[src/rtl/fsum_pack_if.sv]
// Handshake and FIFO-write bundle between the full-sum stage, fsum_pack and the output FIFO.
// LANES must match the packer instance it is bound to.
interface fsum_pack_if #(
  parameter int LANES = 8
);
  logic [15:0]          result;
  logic                 result_valid;
  logic                 result_last;
  logic                 in_ready;
  logic                 o_fifo_full;
  logic                 o_fifo_wr_en;
  logic [16*LANES-1:0]  o_fifo_din;
  logic [15:0]          word_count;
  logic                 done;

  modport master (
    input  result, result_valid, result_last, o_fifo_full,
    output in_ready, o_fifo_wr_en, o_fifo_din, word_count, done
  );

  modport slave (
    output result, result_valid, result_last, o_fifo_full,
    input  in_ready, o_fifo_wr_en, o_fifo_din, word_count, done
  );
endinterface

[src/rtl/fsum_pack.sv]
// Packs LANES fp16 full-sum results (lane 0 in the low bits) into one output-FIFO word.
// Optional ReLU at acceptance when FSUM_PACK_RELU_EN is defined.
module fsum_pack #(
  parameter int          LANES     = 8,
  parameter logic [15:0] PAD_VALUE = 16'h0000
) (
  input  logic          clk,
  input  logic          rst,
  fsum_pack_if.master   bus
);
  localparam int IDXW = (LANES > 1) ? $clog2(LANES) : 1;

  typedef enum logic {FILL, WRITE} state_t;

  state_t                 r_state, w_state_nxt;
  logic [LANES-1:0][15:0] r_lanes, w_lanes_nxt;
  logic [LANES-1:0][15:0] r_din, w_din_nxt;
  logic [IDXW-1:0]        r_lane_idx, w_lane_idx_nxt;
  logic                   r_last, w_last_nxt;
  logic [15:0]            r_word_count;
  logic                   w_accept;
  logic                   w_wr_en;
  logic [15:0]            w_res;

`ifdef FSUM_PACK_RELU_EN
  assign w_res = bus.result[15] ? 16'h0000 : bus.result;
`else
  assign w_res = bus.result;
`endif

  always_ff @(posedge clk) begin
    if (rst) r_state <= FILL;
    else     r_state <= w_state_nxt;
  end

  always_comb begin
    w_state_nxt    = r_state;
    w_lanes_nxt    = r_lanes;
    w_din_nxt      = r_din;
    w_lane_idx_nxt = r_lane_idx;
    w_last_nxt     = r_last;
    w_accept       = 1'b0;
    w_wr_en        = 1'b0;
    case (r_state)
      FILL: begin
        w_accept = bus.result_valid && !rst;
        if (w_accept) begin
          w_lanes_nxt[r_lane_idx] = w_res;
          w_lane_idx_nxt          = r_lane_idx + IDXW'(1);
          // The output word is captured here so it is registered for the whole WRITE stall.
          if (bus.result_last || (r_lane_idx == IDXW'(LANES - 1))) begin
            w_state_nxt = WRITE;
            w_last_nxt  = bus.result_last;
            w_din_nxt   = w_lanes_nxt;
          end
        end
      end
      WRITE: begin
        if (!bus.o_fifo_full && !rst) begin
          w_wr_en        = 1'b1;
          w_state_nxt    = FILL;
          w_lanes_nxt    = {LANES{PAD_VALUE}};
          w_lane_idx_nxt = '0;
          w_last_nxt     = 1'b0;
        end
      end
      default: w_state_nxt = FILL;
    endcase
  end

  always_ff @(posedge clk) begin
    if (rst) begin
      r_lanes      <= {LANES{PAD_VALUE}};
      r_din        <= '0;
      r_lane_idx   <= '0;
      r_last       <= 1'b0;
      r_word_count <= '0;
    end else begin
      r_lanes    <= w_lanes_nxt;
      r_din      <= w_din_nxt;
      r_lane_idx <= w_lane_idx_nxt;
      r_last     <= w_last_nxt;
      if (w_wr_en) r_word_count <= r_word_count + 16'd1;
    end
  end

  assign bus.in_ready     = (r_state == FILL) && !rst;
  assign bus.o_fifo_wr_en = w_wr_en;
  assign bus.o_fifo_din   = r_din;
  assign bus.word_count   = r_word_count;
  assign bus.done         = w_wr_en && r_last;
endmodule

[src/flat_wrapper.sv]
// flat-port wrapper written by rule: the top's interface ports become plain ports
module fsum_pack_flat 
#(
  parameter int          LANES     = 8,
  parameter logic [15:0] PAD_VALUE = 16'h0000
)
  (clk, rst, bus_result, bus_result_valid, bus_result_last, bus_o_fifo_full, bus_in_ready, bus_o_fifo_wr_en, bus_o_fifo_din, bus_word_count, bus_done);
  fsum_pack_if #(.LANES(LANES)) bus_i ();
  input  logic clk;
  input  logic rst;
  input wire logic [$bits(bus_i.result)-1:0] bus_result;
  input wire logic [$bits(bus_i.result_valid)-1:0] bus_result_valid;
  input wire logic [$bits(bus_i.result_last)-1:0] bus_result_last;
  input wire logic [$bits(bus_i.o_fifo_full)-1:0] bus_o_fifo_full;
  output wire logic [$bits(bus_i.in_ready)-1:0] bus_in_ready;
  output wire logic [$bits(bus_i.o_fifo_wr_en)-1:0] bus_o_fifo_wr_en;
  output wire logic [$bits(bus_i.o_fifo_din)-1:0] bus_o_fifo_din;
  output wire logic [$bits(bus_i.word_count)-1:0] bus_word_count;
  output wire logic [$bits(bus_i.done)-1:0] bus_done;
  assign bus_i.result = bus_result;
  assign bus_i.result_valid = bus_result_valid;
  assign bus_i.result_last = bus_result_last;
  assign bus_i.o_fifo_full = bus_o_fifo_full;
  assign bus_in_ready = bus_i.in_ready;
  assign bus_o_fifo_wr_en = bus_i.o_fifo_wr_en;
  assign bus_o_fifo_din = bus_i.o_fifo_din;
  assign bus_word_count = bus_i.word_count;
  assign bus_done = bus_i.done;
  fsum_pack #(.LANES(LANES), .PAD_VALUE(PAD_VALUE)) u_core (.clk(clk), .rst(rst), .bus(bus_i));
endmodule
[config.mk]
export PLATFORM = asap7
export DESIGN_NAME = fsum_pack_flat
export DESIGN_NICKNAME = d
export VERILOG_FILES = /design/src/rtl/fsum_pack_if.sv /design/src/rtl/fsum_pack.sv /design/src/flat_wrapper.sv
export SDC_FILE = /design/constraint.sdc
export NUM_CORES = 1
export LEC_CHECK = 0
export BUFFER_PORTS_ARGS = -buffer_cell BUFx3_ASAP7_75t_R
export CAP_MARGIN = 20
export CORE_AREA = 2.5 2.5 21.5 21.7
export CORNER = TC
export CTS_CLUSTER_DIAMETER = 25
export DETAILED_ROUTE_END_ITERATION = 12
export DIE_AREA = 0 0 24 24.2
export GPL_ROUTABILITY_DRIVEN = 0
export HOLD_SLACK_MARGIN = 6.0
export MAX_ROUTING_LAYER = M5
export PLACE_DENSITY = 0.78
export SLEW_MARGIN = 20
export SYNTH_ARGS = -nofsm -noshare
export SYNTH_HDL_FRONTEND = slang
export SYNTH_SLANG_ARGS = --single-unit
[constraint.sdc]
# times in ps, capacitances in fF
create_clock -name clk -period 280 [get_ports clk]
set_input_delay 56 -clock clk [delete_from_list [all_inputs] [get_ports clk]]
set_output_delay 56 -clock clk [all_outputs]
set_load 5 [all_outputs]
[asap7_excerpts/config.mk]
# From asap7/config.mk (excerpt)
# A value set with ?= is a default, which the design's own settings replace.
export DONT_USE_CELLS          = *x1p*_ASAP7* *xp*_ASAP7*
export DONT_USE_CELLS          += SDF* ICG*
export PLACE_DENSITY ?= 0.60
export MIN_ROUTING_LAYER       ?= M2
export MIN_CLK_ROUTING_LAYER   ?= M4
export MAX_ROUTING_LAYER       ?= M7
[asap7_excerpts/tech.lef]
# From asap7/lef/asap7_tech_1x_201209.lef (excerpt)
LAYER M1
  TYPE ROUTING ;
  DIRECTION VERTICAL ;
  PITCH 0.036 ;
  WIDTH 0.018 ;
END M1
LAYER M2
  TYPE ROUTING ;
  DIRECTION HORIZONTAL ;
  WIDTH 0.018 ;
  PITCH 0.045 0.036 ;
END M2
LAYER M3
  TYPE ROUTING ;
  DIRECTION VERTICAL ;
  PITCH 0.036 ;
  WIDTH 0.018 ;
END M3
LAYER M4
  TYPE ROUTING ;
  DIRECTION HORIZONTAL ;
  PITCH 0.048 ;
  WIDTH 0.024 ;
END M4
LAYER M5
  TYPE ROUTING ;
  DIRECTION VERTICAL ;
  PITCH 0.048 ;
  WIDTH 0.024 ;
END M5
LAYER M6
  TYPE ROUTING ;
  DIRECTION HORIZONTAL ;
  PITCH 0.064 ;
  WIDTH 0.032 ;
END M6
LAYER M7
  TYPE ROUTING ;
  DIRECTION VERTICAL ;
  PITCH 0.064 ;
  WIDTH 0.032 ;
  TYPE ROUTING ;
  DIRECTION VERTICAL ;
END M7
# From asap7/lef/asap7sc7p5t_28_R_1x_220121a.lef (excerpt)
SITE asap7sc7p5t
  CLASS CORE ;
  SIZE 0.054 BY 0.270 ;
END asap7sc7p5t
[asap7_excerpts/setRC.tcl]
# From asap7/setRC.tcl (excerpt)
# kohm/um and fF/um, for estimates until the routed wires are extracted.
set_layer_rc -layer M2 -resistance 4.62311E-02 -capacitance 1.84542E-01
set_layer_rc -layer M3 -resistance 3.63251E-02 -capacitance 1.53955E-01
set_layer_rc -layer M4 -resistance 2.03083E-02 -capacitance 1.89434E-01
set_layer_rc -layer M5 -resistance 1.93005E-02 -capacitance 1.71593E-01
set_layer_rc -layer M6 -resistance 1.18619E-02 -capacitance 1.76146E-01
set_layer_rc -layer M7 -resistance 1.25311E-02 -capacitance 1.47030E-01
set_wire_rc -signal -resistance 3.23151E-02 -capacitance 1.73323E-01
set_wire_rc -clock -resistance 5.13971E-02 -capacitance 1.44549E-01
[asap7_excerpts/cells.lib]
/* Excerpt of the cell library that the flow read, with its values unchanged. Cells: for some kinds
   of gate, the type with the most instances after synthesis (run 1). It also covers part of the
   worst setup path after layout (run 1). Some of that path's arcs have their delay table, in full.
   Further tables are examples, with their first few index points only. All files have the units and
   conditions of the first. Other cells, attributes and tables are omitted. */
/* asap7/lib/NLDM/asap7sc7p5t_INVBUF_RVT_TT_nldm_220122.lib.gz */
library (asap7sc7p5t_INVBUF_RVT_TT_nldm_211120) {
  delay_model : table_lookup;
  capacitive_load_unit (1,ff);
  leakage_power_unit : "1pW";
  time_unit : "1ps";
  voltage_unit : "1V";
  input_threshold_pct_fall : 50;
  input_threshold_pct_rise : 50;
  nom_temperature : 25;
  nom_voltage : 0.7;
  output_threshold_pct_fall : 50;
  output_threshold_pct_rise : 50;
  slew_lower_threshold_pct_fall : 10;
  slew_lower_threshold_pct_rise : 10;
  slew_upper_threshold_pct_fall : 90;
  slew_upper_threshold_pct_rise : 90;
  operating_conditions (PVT_0P7V_25C) {
    process : 1;
    temperature : 25;
    voltage : 0.7;
  }
  lu_table_template (delay_template_7x7_x1) {
    variable_1 : input_net_transition;
    variable_2 : total_output_net_capacitance;
  }
  cell (BUFx2_ASAP7_75t_R) {
    area : 0.0729;
    leakage_power () {
      value : 136.426;
    }
    pin (Y) {
      direction : output;
      function : "A";
    }
    pin (A) {
      direction : input;
      capacitance : 0.534279;
      rise_capacitance : 0.534279;
      fall_capacitance : 0.53423;
    }
  }
  cell (INVx1_ASAP7_75t_R) {
    area : 0.04374;
    leakage_power () {
      value : 51.1588;
    }
    pin (Y) {
      direction : output;
      function : "!A";
    }
    pin (A) {
      direction : input;
      capacitance : 0.619928;
      rise_capacitance : 0.619928;
      fall_capacitance : 0.619647;
    }
  }
  cell (INVx3_ASAP7_75t_R) {
    area : 0.0729;
    pin (Y) {
      direction : output;
      function : "!A";
      timing () {
        related_pin : "A";
        timing_sense : negative_unate;
        timing_type : combinational;
        cell_rise (delay_template_7x7_x1) {
          index_1 ("5, 10, 20, 40, 80, 160, 320");
          index_2 ("1.44, 2.88, 5.76, 11.52, 23.04, 46.08, 92.16");
          values ( \
            "5.67439, 7.67368, 11.4875, 19.1466, 34.3457, 64.7798, 125.608", \
            "7.34111, 9.49277, 13.3293, 20.9663, 36.239, 66.6244, 127.381", \
            "9.74644, 12.6132, 17.0909, 24.6852, 39.9343, 70.3694, 131.102", \
            "12.9711, 17.0825, 23.2044, 32.3012, 47.6313, 77.7937, 138.528", \
            "17.4145, 23.0968, 31.5099, 44.1466, 62.6598, 93.1157, 153.597", \
            "23.4806, 31.1677, 43.0006, 60.4669, 86.3194, 123.729, 184.515", \
            "31.9777, 42.3692, 58.5089, 82.7628, 118.345, 170.344, 244.917" \
          );
        }
      }
    }
    pin (A) {
      direction : input;
      capacitance : 1.76686;
      rise_capacitance : 1.76574;
      fall_capacitance : 1.76686;
    }
  }
}
/* asap7/lib/NLDM/asap7sc7p5t_SEQ_RVT_TT_nldm_220123.lib */
library (asap7sc7p5t_SEQ_RVT_TT_nldm_220123) {
  power_lut_template (passive_power_template_7x1) {
    variable_1 : input_transition_time;
  }
  cell (DFFHQNx1_ASAP7_75t_R) {
    area : 0.2916;
    leakage_power () {
      value : 229.737;
    }
    pin (QN) {
      direction : output;
      function : "IQN";
    }
    pin (CLK) {
      direction : input;
      capacitance : 0.474736;
      rise_capacitance : 0.474467;
      fall_capacitance : 0.474736;
      internal_power () {
        when : "(!D * !QN)";
        fall_power (passive_power_template_7x1) {
          index_1 ("5, 10, 20");
          values ( \
            "0.573837, 0.570405, 0.564506" \
          );
        }
      }
    }
    pin (D) {
      direction : input;
      capacitance : 0.558822;
      rise_capacitance : 0.558822;
      fall_capacitance : 0.555706;
    }
    ff (IQN,IQNN) {
      clocked_on : "CLK";
      next_state : "!D";
    }
  }
}
/* asap7/lib/NLDM/asap7sc7p5t_SIMPLE_RVT_TT_nldm_211120.lib.gz */
library (asap7sc7p5t_SIMPLE_RVT_TT_nldm_211120) {
  lu_table_template (delay_template_7x7_x1) {
    variable_1 : input_net_transition;
    variable_2 : total_output_net_capacitance;
  }
  power_lut_template (power_template_7x7_x1) {
    variable_1 : input_transition_time;
    variable_2 : total_output_net_capacitance;
  }
  cell (AND2x4_ASAP7_75t_R) {
    area : 0.1458;
    pin (Y) {
      direction : output;
      function : "(A * B)";
      timing () {
        related_pin : "B";
        timing_sense : positive_unate;
        timing_type : combinational;
        cell_rise (delay_template_7x7_x1) {
          index_1 ("5, 10, 20, 40, 80, 160, 320");
          index_2 ("2.88, 5.76, 11.52, 23.04, 46.08, 92.16, 184.32");
          values ( \
            "18.6756, 22.2682, 28.5449, 40.2857, 63.2685, 109.031, 200.424", \
            "20.1789, 23.7591, 30.0405, 41.7883, 64.7817, 110.548, 201.936", \
            "23.3771, 26.9482, 33.2286, 44.9868, 67.9941, 113.772, 205.17", \
            "28.2726, 31.9331, 38.3142, 50.109, 73.11, 118.879, 210.289", \
            "34.775, 38.4717, 44.768, 56.6828, 79.77, 125.643, 216.998", \
            "43.2358, 47.1337, 53.5716, 65.3114, 88.4222, 134.665, 225.958", \
            "53.4335, 57.8262, 64.5998, 76.3532, 99.2799, 145.099, 236.736" \
          );
        }
      }
    }
    pin (A) {
      direction : input;
      capacitance : 1.02282;
      rise_capacitance : 1.02282;
      fall_capacitance : 1.00014;
    }
    pin (B) {
      direction : input;
      capacitance : 0.986417;
      rise_capacitance : 0.98545;
      fall_capacitance : 0.986417;
    }
  }
  cell (NAND2x1_ASAP7_75t_R) {
    area : 0.08748;
    leakage_power () {
      value : 91.2355;
    }
    pin (Y) {
      direction : output;
      function : "(!A) + (!B)";
      internal_power () {
        related_pin : "B";
        rise_power (power_template_7x7_x1) {
          index_1 ("5, 10");
          index_2 ("0.72, 1.44, 2.88");
          values ( \
            "0.193895, 0.201608, 0.207855", \
            "0.186267, 0.19231, 0.1993" \
          );
        }
      }
    }
    pin (A) {
      direction : input;
      capacitance : 0.990183;
      rise_capacitance : 0.990183;
      fall_capacitance : 0.953971;
    }
    pin (B) {
      direction : input;
      capacitance : 0.990331;
      rise_capacitance : 0.988843;
      fall_capacitance : 0.990331;
    }
  }
  cell (OR3x1_ASAP7_75t_R) {
    area : 0.08748;
    pin (Y) {
      direction : output;
      function : "(A) + (B) + (C)";
      timing () {
        related_pin : "A";
        timing_sense : positive_unate;
        timing_type : combinational;
        cell_fall (delay_template_7x7_x1) {
          index_1 ("5, 10, 20, 40, 80, 160, 320");
          index_2 ("0.72, 1.44, 2.88, 5.76, 11.52, 23.04, 46.08");
          values ( \
            "25.7458, 29.3404, 35.2803, 45.5561, 64.7056, 102.143, 176.808", \
            "26.7856, 30.3813, 36.3023, 46.604, 65.7187, 103.179, 177.828", \
            "29.6559, 33.2429, 39.1567, 49.4658, 68.614, 106.062, 180.722", \
            "35.1281, 38.7962, 44.7739, 55.0552, 74.2353, 111.694, 186.353", \
            "43.2963, 47.0516, 53.1983, 63.8639, 83.2008, 120.714, 195.362", \
            "55.0486, 59.0514, 65.3853, 75.8466, 95.5756, 133.269, 208.129", \
            "72.1277, 76.5694, 83.3569, 94.335, 113.851, 151.605, 226.904" \
          );
        }
      }
    }
    pin (A) {
      direction : input;
      capacitance : 0.591509;
      rise_capacitance : 0.591509;
      fall_capacitance : 0.589412;
    }
    pin (B) {
      direction : input;
      capacitance : 0.553062;
      rise_capacitance : 0.541743;
      fall_capacitance : 0.553062;
    }
    pin (C) {
      direction : input;
      capacitance : 0.553348;
      rise_capacitance : 0.540973;
      fall_capacitance : 0.553348;
    }
  }
}
* After elaboration in Yosys (flattened, before gate mapping)
Index checks and enable logic that the tools add are counted.
** Storage, ports and cells
- Output and inout bits :: 147
- Bits in registers :: 277
- Input port bits :: 21
** Cells by class
- Bitwise operators :: 1
- Reductions and logical operators :: 11
- $add $sub $neg :: 2
- Eq/ne operators :: 4
- Mux-type cells :: 19
- $lt $le $gt $ge :: 2
** Operator list (number)
- $mux W128 :: 2
- $pmux W128 S2 :: 1
- $bwmux W128 :: 1
- $demux W16 S3 :: 1
- $add A16 B1 Y16 const B :: 1
- $mux W16 :: 1
- $mux W1 :: 8
- $mux W3 :: 2
- $pmux W3 S2 :: 1
- $reduce_and A3 Y1 :: 2
- $logic_and A1 B1 Y1 :: 5
- $lt A3 B4 Y1 const B :: 1
- $ne A2 B1 Y1 const B :: 2
- $pmux W1 S2 :: 2
- $add A3 B1 Y3 const B :: 1
- $eq A3 B3 Y1 const B :: 1
- $ge A3 B1 Y1 const B :: 1
- $logic_not A1 Y1 :: 2
- $ne A2 B2 Y1 const B :: 1
- $reduce_and A2 Y1 :: 1
- $logic_or A1 B1 Y1 :: 1
- $not A1 Y1 :: 1

* Depth between registers and ports, before layout
Gate-level depths: netlist (run 1).
- Depth after elaboration :: 7
- Mapped depth :: 9
- Gate-level depth less buffers :: 6

* Worst setup path after synthesis (run 1)
Ideal clock, no wire load.
- Kind :: register to register
- Start point :: reg u_core.r_state
- End point :: reg u_core.r_word_count[13] (netlist: u_core.bus.word_count[13])
- Data arrival time :: 279.5 ps
- Path buffers :: 2
- Required time :: 259.9 ps
- Path slack :: -19.6 ps
- Cell stages (with the launch flop) :: 8
- Cell sequence :: DFFHQNx1 -> BUFx2 -> OR5x1 -> OR3x1 -> BUFx3 -> OR4x1 -> NAND2x1 -> OA211x2
** On the way
- Word-level cells in the longest chain between the ends :: 1
** RTL lines
- start: declaration :: RTL line fsum_pack.sv:15 : state_t r_state, w_state_nxt;
- start signal: assignment :: RTL line fsum_pack.sv:33 : else r_state <= w_state_nxt;
- $mux W1 :: RTL line fsum_pack.sv:44 : case (r_state)
- end signal: assignment :: RTL line fsum_pack.sv:83 : if (w_wr_en) r_word_count <= r_word_count + 16'd1;
- end: declaration :: RTL line fsum_pack.sv:20 : logic [15:0] r_word_count;
No other way between the ends.
A chain may end at the register's enable or synchronous reset.

* Final worst setup path (run 1)
- Start point :: reg u_core.r_state
- End point :: out bus_done
** On the way
- Word-level cells in the longest chain between the ends :: 2
** RTL lines
- $mux W1 :: RTL line fsum_pack.sv:44
- $logic_and A1 B1 Y1 :: RTL line fsum_pack.sv:91 : assign bus.done = w_wr_en && r_last;
- end: declaration :: RTL line flat_wrapper.sv:19 : output wire logic [$bits(bus_i.done)-1:0] bus_done;
No other way between the ends.

* Cells and area after synthesis (run 1), for the excerpt's cell types
** Cells by type
- DFFHQNx1 :: number 277, area 80.773 um^2
- INVx1 :: number 216, area 9.448 um^2
- NAND2x1 :: number 169, area 14.784 um^2
- BUFx2 :: number 126, area 9.185 um^2
- OR3x1 :: number 17, area 1.487 um^2
- types not in the excerpt (26) :: number 626, area 72.973 um^2
- all cells :: number 1431, area 188.651 um^2

* Cell delays on the worst setup path of the routed design (run 1)
With extracted wires. A load is pins plus wire; the timer also models wire resistance, so a delay can differ from the table's value at that load.
** Launch
- Kind :: register to output
- Launch clock arrival :: 91.2 ps
** Arcs
- DFFHQNx1 :: timing arc CLK to QN, edges rise to fall, input wire delay 0.0 ps, input transition 15.8 ps, fanout 2, output load 1.52 fF, cell delay 54.7 ps
- OR3x1 :: timing arc A to Y, edges fall to fall, input wire delay 0.1 ps, input transition 25.5 ps, fanout 3, output load 3.33 fF, cell delay 42.0 ps
- INVx3 :: timing arc A to Y, edges fall to rise, input wire delay 0.5 ps, input transition 30.3 ps, fanout 2, output load 2.23 fF, cell delay 13.3 ps
- BUFx6f :: timing arc A to Y, edges rise to rise, input wire delay 0.1 ps, input transition 14.8 ps, fanout 3, output load 3.27 fF, cell delay 18.3 ps
- AND2x4 :: timing arc B to Y, edges rise to rise, input wire delay 0.3 ps, input transition 9.3 ps, fanout 1, output load 2.35 fF, cell delay 19.2 ps
- BUFx6f :: timing arc A to Y, edges rise to rise, input wire delay 0.7 ps, input transition 10.9 ps, fanout 1, output load 5.33 fF, cell delay 18.4 ps
** End of the path
- Data arrival time :: 259.5 ps
- Required time :: 224.0 ps
- Path slack :: -35.5 ps

==> run_results.csv, run 1 <==
group,metric,value,unit
die,start_util,52.7,%
detailed_routing,dr.pass1.iters,4,
power_and_ir_drop,power_leakage,233,nW
global_route,grt_usage,11.3,%
worst_setup_path,slowest_stage,"DFFHQNx1",
final_layout,final_common_cell,"DFFHQNx1",
synthesis,synth-async-reset-ratio,0,%
die,core_area,358,sq um
worst_setup_path,r2r_slack,-23,ps
sta,setup_ws,-35.5,ps
synthesis,synthCells,1431,
sta,drv_slew,0,
sta,tightest_slew,259,ps
worst_setup_path,reg2reg_depth,10,
sta,max-slew-margin-rel,19.0,%
clock_tree,cts_sinks,277,
detailed_routing,final_antenna_net_count,0,
worst_setup_path,r2r-end,"u_core.bus.o_fifo_din[9]",
synthesis,synthFlopType,"DFFHQNx1",
final_layout,mostFrequentLayoutCells,"DFFHQNx1, INVx1, BUFx3, NAND2x1, OA211x2",
final_layout,syn2layout_area_growth,17.8,%
detailed_routing,drc,0,
synthesis,yosys_warnings,1,
clock_tree,clk_path_buf_depth,3,
global_route,grt-ovfl-total,0,
synthesis,syn_nets,1452,
final_layout,antenna_cells,0,
detailed_routing,drt_iter0_markers,359,
placed_design,dpl.hpwl,2970,um
outcome,failed_checks,"negative setup slack",
hold_path,hp-start,"bus_result_last",
power_and_ir_drop,total_power,0.00251,W
worst_setup_path,worst_ep_required_time,224,ps
synthesis,synth_cell_types,31,
final_layout,nets,1645,
final_layout,fin_area,222,sq um
sta,final.min_clock_period,316,ps
worst_setup_path,critPathArrivalTime,260,ps
clock_tree,cts_max_level,2,
die,fp-row-count,70,
worst_setup_path,startpoint,"u_core.r_state",
final_layout,fill_cells,1772,
sta,hold_violations,0,
sta,skew,6.79,ps
worst_setup_path,endpoint_kind,"output port",
detailed_routing,vias,13500,
clock_tree,cts_tree,"built",
outcome,outcome,"finished, violations left",
synthesis,synth_seq_cells,277,
worst_setup_path,max_stage_delay,55,ps
worst_setup_path,cp-start-kind,"register",
power_and_ir_drop,power_density,11300,mW/mm^2
synthesis,syn_area,189,sq um
detailed_routing,avgViaCountPerCell,7.59,
placed_design,pre_cts_slack,-27.5,ps
global_route,grt_pass1_vias,12000,
sta,max_freq,3170,MHz
power_and_ir_drop,peakVddDrop,3.36,mV
global_route,grt_pass1_wl,6610,um
sta,rsz0062_at_grt,"true",
final_layout,drive_gt1_share,39.8,%
sta,fin_crit_sh,113,%
clock_tree,cts_root_buffer,"BUFx4",
clock_tree,clk_latency,93,ps
die,design.die.area,581,sq um
worst_setup_path,r2r_start,"u_core.r_state",
worst_setup_path,crit_type,"reg -> out",
detailed_routing,wire_per_inst,2.60,um
global_route,grt_start_max_net_pins,135,
clock_tree,cts_buffers,34,
worst_setup_path,endpoint,"bus_done",
worst_setup_path,worstPathCellList,"OR3x1 > INVx3 > BUFx6f > AND2x4 > BUFx6f",
worst_setup_path,path_common_cell,"BUFx6f",
die,fp.dieW,24,um
sta,setup_viol,156,
synthesis,avgSynthCellArea,0.132,sq um
job,cap_violations,0,
die,die_h,24.2,um
die,io_pins,168,
clock_tree,cts.clk_slew.worst_paths,16,ps
placed_design,place_area,206,sq um
synthesis,seq_area_frac_synth,42.8,%
hold_path,hp-class,"in -> reg",
placed_design,portBuffers,167,
worst_setup_path,path_max_fanout,3,
detailed_routing,wirelength,4630,um
[worst min path at each step]
stage                          endpoint  slack [ps]  cells past startpoint
2_1_floorplan  u_core.bus.word_count[9]          55                      1
3_3_place_gp   u_core.bus.word_count[9]          57                      1
5_1_grt                   u_core.r_last           6                      3
3_5_place_dp   u_core.bus.word_count[9]          58                      1
4_1_cts                   u_core.r_last           9                      3
6_report                  u_core.r_last          12                      3
[cell usage after synthesis (all sizes together), types with 2 or more instances]
library cell | instances | area (sq um)
OAI22 | 16 | 2.33
OA21 | 58 | 5.92
DFFHQN | 277 | 80.8
AO21 | 39 | 3.41
AND4 | 2 | 0.204
OR3 | 17 | 1.49
NAND2 | 169 | 14.8
OA22 | 16 | 2.33
OAI21 | 13 | 1.52
BUF | 134 | 9.94
OR4 | 4 | 0.408
AOI211 | 104 | 18.2
INV | 217 | 9.51
OA211 | 122 | 14.2
OR2 | 20 | 1.75
AOI21 | 4 | 0.467
AO32 | 49 | 5.72
AND3 | 17 | 1.49
NOR2 | 68 | 5.95
AND5 | 2 | 0.233
XNOR2 | 4 | 0.656
AND2 | 74 | 6.47
[registers in the layout (all words and copies together), names as in the netlist]
register	count
u_core.r_lanes	128
u_core.r_last	1
u_core.bus.word_count	16
u_core.bus.o_fifo_din	128
u_core.r_lane_idx	3
u_core.r_state	1
[repair_timing]
item	4_1_cts	5_1_grt
endpoints found under the hold margin	2	0
hold buffers	2	0
endpoints found under the setup margin	167	148
gates cloned	1	18
pin swaps	3	97
gates resized for setup	21	75
setup buffers	5	28
[worst max-delay path: cells and delay by family (launching register included)]
family	cells	cell delay [ps]
buffers and inverters	3	50
flip-flops	1	55
AND/OR/NAND/NOR	2	61
[metal layers]
metal  up-vias  part of all wire (%)  GRT usage, %  wire [um]
M1        5189                     -             -          -
M2        7334                    36          19.6       1650
M3         855                    48          17.2       2220
M4         149                    13          3.03        590
M5           0                   3.5          2.12        162
M6           0                     0             -          0
M7           -                     0             -          0
[where the power goes]
group / switching (W) / total (W) / internal, W
combinational: 0.000220 / 0.000368 / 0.000148
sequential: 0.0000206 / 0.00124 / 0.00122
clock: 0.000405 / 0.000900 / 0.000495
total: 0.000646 / 0.00251 / 0.00187
[logic make-up (layout without fill, tap and decap cells)]
family                    count (synthesis)  in the layout  synth area share (%)
buffers and inverters                   351            561                  10.3
and+or+nand+nor                         375            375                  17.5
xor gates and xnor gates                  4              4                 0.348
AOI/OAI and AO/OA                       424            426                  29.0
DFF                                     277            277                  42.8
[final cells by class]
cell class,count,area (sq um),share of cell area (%)
clock inverter,1,0.0729,0.0328
clock buffer,54,7.61,3.42
multi-input combinational,805,89.1,40.1
sequential,277,80.8,36.4
timing repair buffer,289,31.0,14.0
inverter,217,9.61,4.32
tap,140,4.08,1.84
[stage by stage]
stage          utilization, %  TNS, ps  hold WS (ps)  cells
2_1_floorplan               -    -16.9          54.7   1431
3_3_place_gp             57.4    -2775          56.9   1675
3_5_place_dp             57.4    -3631          57.8   1675
4_1_cts                  60.0    -96.0          9.41   1738
5_1_grt                  62.0    -2471          6.21   1783
6_report                 62.0    -1598          12.4   1783
Power figures use the tool's default switching activity.
==> inputs of run 2 (changes only) <==
SKIP_LAST_GASP = 1   (was default)
==> run_results.csv, run 2 (synthesis results as in run 1) <==
group,metric,value,unit
outcome,outcome,"finished, violations left",
outcome,failed_checks,"negative setup slack",
power_and_ir_drop,total_power,0.00251,W
detailed_routing,wl_m4,565,um
final_layout,antenna_cells,0,
power_and_ir_drop,p_clk_share,35.9,%
final_layout,mostFrequentLayoutCells,"DFFHQNx1, BUFx3, INVx1, NAND2x1, OA211x2",
sta,drv_slew,0,
power_and_ir_drop,peakVddDrop,3.27,mV
worst_setup_path,cp-start-kind,"register",
sta,fin_crit_sh,113,%
sta,tightest_slew,280,ps
power_and_ir_drop,power_leakage,231,nW
final_layout,final_util,61.9,%
global_route,grt.m3_usage,17.2,%
die,fp.dieW,24,um
worst_setup_path,endpoint_kind,"output port",
clock_tree,cts_root_buffer,"BUFx4",
final_layout,drive_gt1_share,39.8,%
worst_setup_path,critPathArrivalTime,261,ps
global_route,gr-usage-m4,3.03,%
global_route,grt_most_used_layer,"M2",
global_route,grt_pass1_vias,12000,
placed_design,dpl.hpwl,2970,um
worst_setup_path,path_common_cell,"BUFx6f",
worst_setup_path,worst_ep_required_time,224,ps
final_layout,fill_cells,1766,
clock_tree,cts.clk_slew.worst_paths,16,ps
die,fp-row-count,70,
final_layout,multi_input_area,89.1,sq um
detailed_routing,final_antenna_net_count,0,
placed_design,portBuffers,167,
sta,max-slew-margin-rel,12.6,%
clock_tree,clk_latency,93,ps
worst_setup_path,crit_type,"reg -> out",
final_layout,syn2layout_area_growth,17.5,%
final_layout,final_cells,1783,
job,cap_violations,0,
worst_setup_path,worstPathCellList,"OR3x1 > INVx3 > BUFx6f > AND2x4 > BUFx6f",
detailed_routing,vias,13500,
placed_design,place_area,206,sq um
detailed_routing,dr.pass1.iters,4,
global_route,grt_usage,11.3,%
sta,setup_ws,-36.7,ps
clock_tree,cts_tree,"built",
clock_tree,cts_buffers,34,
die,die_h,24.2,um
global_route,grt-ovfl-total,0,
die,io_pins,168,
power_and_ir_drop,power_density,11300,mW/mm^2
detailed_routing,drc,0,
sta,hold_violations,0,
sta,max_freq,3160,MHz
sta,finalSetupTns,-2103,ps
detailed_routing,wl_m3,2230,um
final_layout,fin_area,222,sq um
detailed_routing,wirelength,4610,um
worst_setup_path,max_stage_delay,55,ps
worst_setup_path,path_max_fanout,3,
sta,rsz0062_at_grt,"true",
die,core_area,358,sq um
detailed_routing,wire_per_inst,2.59,um
sta,skew,6.96,ps
final_layout,final_common_cell,"DFFHQNx1",
power_and_ir_drop,switching_share,25.7,%
sta,setup_viol,223,
detailed_routing,drt_iter0_markers,373,
worst_setup_path,slowest_stage,"DFFHQNx1",
detailed_routing,wl_m2,1660,um
die,start_util,52.7,%
clock_tree,clk_path_buf_depth,3,
power_and_ir_drop,p_seq_share,49.5,%
power_and_ir_drop,p_sw,0.000646,W
final_layout,regArea,80.8,sq um
power_and_ir_drop,intPower,0.00187,W
global_route,grt_start_max_net_pins,135,
placed_design,dp.cells,1675,
global_route,m2_usage,19.6,%
final_layout,nets,1645,
clock_tree,cts_sinks,277,
hold_path,hp-class,"in -> reg",
clock_tree,cts_max_level,2,
power_and_ir_drop,comb_power_share,14.6,%
global_route,grt_pass1_wl,6610,um
detailed_routing,avgViaCountPerCell,7.55,
die,design.die.area,581,sq um
sta,final.min_clock_period,317,ps
[run 2: cell types whose count changed in the layout (fill, tap and decap cells not counted)]
cell,before,now
BUFx10,5,4
BUFx12f,12,11
BUFx2,14,15
BUFx3,213,215
BUFx4,7,10
BUFx4f,9,10
BUFx6f,51,46
[run 2: final timing paths]
check,cells past startpoint,slack (ps),endpoint,startpoint
setup / recovery,5,-37,bus_done,u_core.r_state
hold reg to reg,1,58,u_core.bus.o_fifo_din[102],u_core.bus.o_fifo_din[102]
setup reg to reg,10,-23,u_core.bus.o_fifo_din[9],u_core.r_state
hold / removal,3,12,u_core.r_last,bus_result_last
[run 2: timing repair]
item | 4_1_cts | 5_1_grt
endpoints found under the setup margin | 167 | 148
pin swaps | 2 | 40
hold buffers | 2 | 0
endpoints found under the hold margin | 2 | 0
setup buffers | 5 | 28
resized for setup | 21 | 59
cloned | 1 | 18
[run 2: layer usage]
metal  vias up  part of all wire (%)
M1        5189                     -
M4         148                    12
M5           0                   3.4
M2        7293                    36
M7           -                     0
M6           0                     0
M3         831                    48
[run 2: final cells by class]
class | count | area share (%)
multi-input combinational | 805 | 40.2
tap | 140 | 1.84
inverter | 217 | 4.33
clock inverter | 1 | 0.0329
timing repair buffer | 289 | 13.8
clock buffer | 54 | 3.43
sequential | 277 | 36.4
[run 2: per-stage QoR]
step           worst slack [ps]  hold WS [ps]
2_1_floorplan             -15.5          54.7
5_1_grt                   -46.7          6.56
3_5_place_dp              -27.5          57.8
3_3_place_gp              -23.1          56.9
4_1_cts                   -35.4          9.41
6_report                  -36.7          12.5
[run 2: power by group through the flow]
stage	combinational, W	sequential, W	clock (W)
final	0.000367	0.00124	0.000901
after floorplan	0.000246	0.00128	0
after CTS	0.000339	0.00124	0.000902
after detailed placement	0.000333	0.00128	0
after global placement	0.000332	0.00128	0
after global routing	0.000382	0.00124	0.000942
[run 2: critical path: cells and delay by family, from the launching register on]
| kind | cells | cell delay, ps |
|---|---|---|
| buffers and inverters | 3 | 51 |
| flip-flops | 1 | 55 |
| AND/OR/NAND/NOR | 2 | 61 |
==> inputs of run 3 (changes only) <==
ABC_AREA = 1   (was default)
CORE_AREA = 2.5 2.5 22.3 22.5   (was 2.5 2.5 21.5 21.7)
DIE_AREA = 0 0 24.8 25   (was 0 0 24 24.2)
PLACE_DENSITY = 0.79   (was 0.78)
==> run_results.csv, run 3 <==
group,metric,value,unit
power_and_ir_drop,power_leakage,246,nW
synthesis,syn_nets,1755,
detailed_routing,avgViaCountPerCell,7.00,
synthesis,synth-async-reset-ratio,0,%
final_layout,final_common_cell,"NOR2x1",
worst_setup_path,critPathArrivalTime,253,ps
synthesis,yosys_warnings,1,
outcome,outcome,"finished, violations left",
power_and_ir_drop,power_density,11000,mW/mm^2
clock_tree,clk_path_buf_depth,3,
sta,max-slew-margin-rel,51.8,%
global_route,grt-ovfl-total,0,
die,start_util,53.9,%
sta,setup_ws,-29.1,ps
synthesis,synthFlopType,"DFFHQNx1",
die,die_h,25,um
sta,final.min_clock_period,309,ps
final_layout,drive_gt1_share,19.7,%
global_route,grt_usage,11.0,%
synthesis,seq_area_frac_synth,38.6,%
die,fp.dieW,24.8,um
clock_tree,cts_tree,"built",
job,cap_violations,0,
synthesis,synth_cell_types,23,
clock_tree,cts_buffers,35,
synthesis,synth_seq_cells,277,
sta,fin_crit_sh,110,%
die,core_area,388,sq um
synthesis,synth_top_area_share,38.6,%
detailed_routing,wire_per_inst,2.20,um
clock_tree,clk_latency,97,ps
synthesis,avgSynthCellArea,0.121,sq um
die,io_pins,168,
final_layout,antenna_cells,0,
power_and_ir_drop,peakVddDrop,4.10,mV
synthesis,synthTopCellsByArea,"DFFHQNx1, NOR2x1, NAND2x1, AOI21x1, OAI21x1",
synthesis,synth_top_area_cell,"DFFHQNx1",
power_and_ir_drop,total_power,0.00264,W
clock_tree,cts_root_buffer,"BUFx4",
synthesis,synth.most_common_cell,"NOR2x1",
placed_design,dpl.hpwl,3120,um
synthesis,synthCells,1734,
global_route,grt_pass1_vias,13300,
detailed_routing,dr.pass1.iters,3,
sta,tightest_slew,154,ps
detailed_routing,drc,0,
sta,rsz0062_at_grt,"true",
global_route,grt_start_max_net_pins,126,
final_layout,syn2layout_area_growth,15.2,%
detailed_routing,vias,14500,
sta,hold_violations,0,
synthesis,synth_top_cells_by_count,"NOR2x1, DFFHQNx1, NAND2x1",
sta,skew,6.75,ps
sta,max_freq,3230,MHz
hold_path,hp-class,"in -> reg",
detailed_routing,wirelength,4550,um
clock_tree,cts_max_level,2,
worst_setup_path,cp-start-kind,"register",
global_route,grt_pass1_wl,6830,um
placed_design,portBuffers,167,
detailed_routing,final_antenna_net_count,0,
worst_setup_path,endpoint_kind,"output port",
die,design.die.area,620,sq um
worst_setup_path,crit_type,"reg -> out",
final_layout,nets,1919,
final_layout,mostFrequentLayoutCells,"NOR2x1, DFFHQNx1, NAND2x1, BUFx3, INVx1",
sta,drv_slew,0,
sta,setup_viol,26,
worst_setup_path,path_max_fanout,2,
final_layout,fin_area,241,sq um
clock_tree,cts.clk_slew.worst_paths,15,ps
worst_setup_path,worst_ep_required_time,224,ps
detailed_routing,drt_iter0_markers,266,
outcome,failed_checks,"negative setup slack",
final_layout,fill_cells,2035,
clock_tree,cts_sinks,277,
die,fp-row-count,73,
synthesis,syn_area,209,sq um
placed_design,place_area,225,sq um
-- run 3: cells by family (layout without fill, tap and decap cells) --
family                 count (synthesis)  in the layout  share of synthesized area, %
and+or+nand+nor                      695            695                          29.4
buffers and inverters                336            524                          9.80
AOI/OAI and AO/OA                    426            426                          22.3
DFF                                  277            277                          38.6
-- run 3: area by class of cell --
type	instances	area, sq um	share of cell area, %
multi-input cells	1121	109	45.2
flip-flops and latches	277	80.8	33.5
repair buffers	269	29.2	12.1
inverters	193	9.01	3.73
clock buffers	60	8.79	3.64
well taps	146	4.26	1.76
repair inverters	1	0.0875	0.0363
clock inverters	1	0.0729	0.0302
-- run 3: final timing paths --
path                                          startpoint                       end  slack (ps)  cells past startpoint
worst min register to register  u_core.bus.o_fifo_din[0]  u_core.bus.o_fifo_din[0]          53                      1
worst max register to register            u_core.r_state        u_core.r_lanes[97]         -12                      9
worst min-delay path                     bus_o_fifo_full            u_core.r_state          16                      4
worst max-delay path                      u_core.r_state          bus_o_fifo_wr_en         -29                      6
-- run 3: critical path, stage by stage, from the launching register on --
cell and delay [ps]:
DFFHQNx1 54, BUFx3 24, NOR2x2 13, NAND2x2 14
BUFx3 22, INVx5 7, BUFx3 22
-- run 3: report_power, final --
group	switching, W	leakage (nW)	internal, W
Sequential	0.0000194	61.1	0.00122
Clock	0.000428	11.6	0.000577
Combinational	0.000253	173	0.000142
Total	0.000701	246	0.00194
-- run 3: stage by stage --
step | worst slack, ps | instances | hold WS (ps) | utilization, % | TNS (ps)
6_report | -29.1 | 2068 | 16.2 | 62.1 | -228
5_1_grt | -44.5 | 2068 | 8.98 | 62.1 | -876
2_1_floorplan | 2.46 | 1734 | 51.4 | - | 0
3_3_place_gp | 5.87 | 1967 | 53.0 | 57.8 | 0
4_1_cts | -35.6 | 2039 | 10.4 | 60.3 | -212
3_5_place_dp | 1.45 | 1967 | 53.4 | 57.8 | 0
-- run 3: per-layer routing --
| layer | up-vias | GRT usage [%] | wire (um) |
|---|---|---|---|
| M4 | 153 | 2.69 | 486 |
| M5 | 0 | 2.12 | 171 |
| M3 | 711 | 17.2 | 2240 |
| M2 | 7846 | 18.8 | 1650 |
| M7 | - | - | 0 |
| M6 | 0 | - | 0 |
| M1 | 5776 | - | - |
-- run 3: repair_timing --
action                                  in CTS  in global routing
hold buffers                                 5                  0
cloned                                       0                  9
setup buffers                                6                 19
endpoints found under the setup margin       5                180
hold endpoints to repair                     2                  0
pin swaps                                    2                  5
gates resized for setup                      4                 66
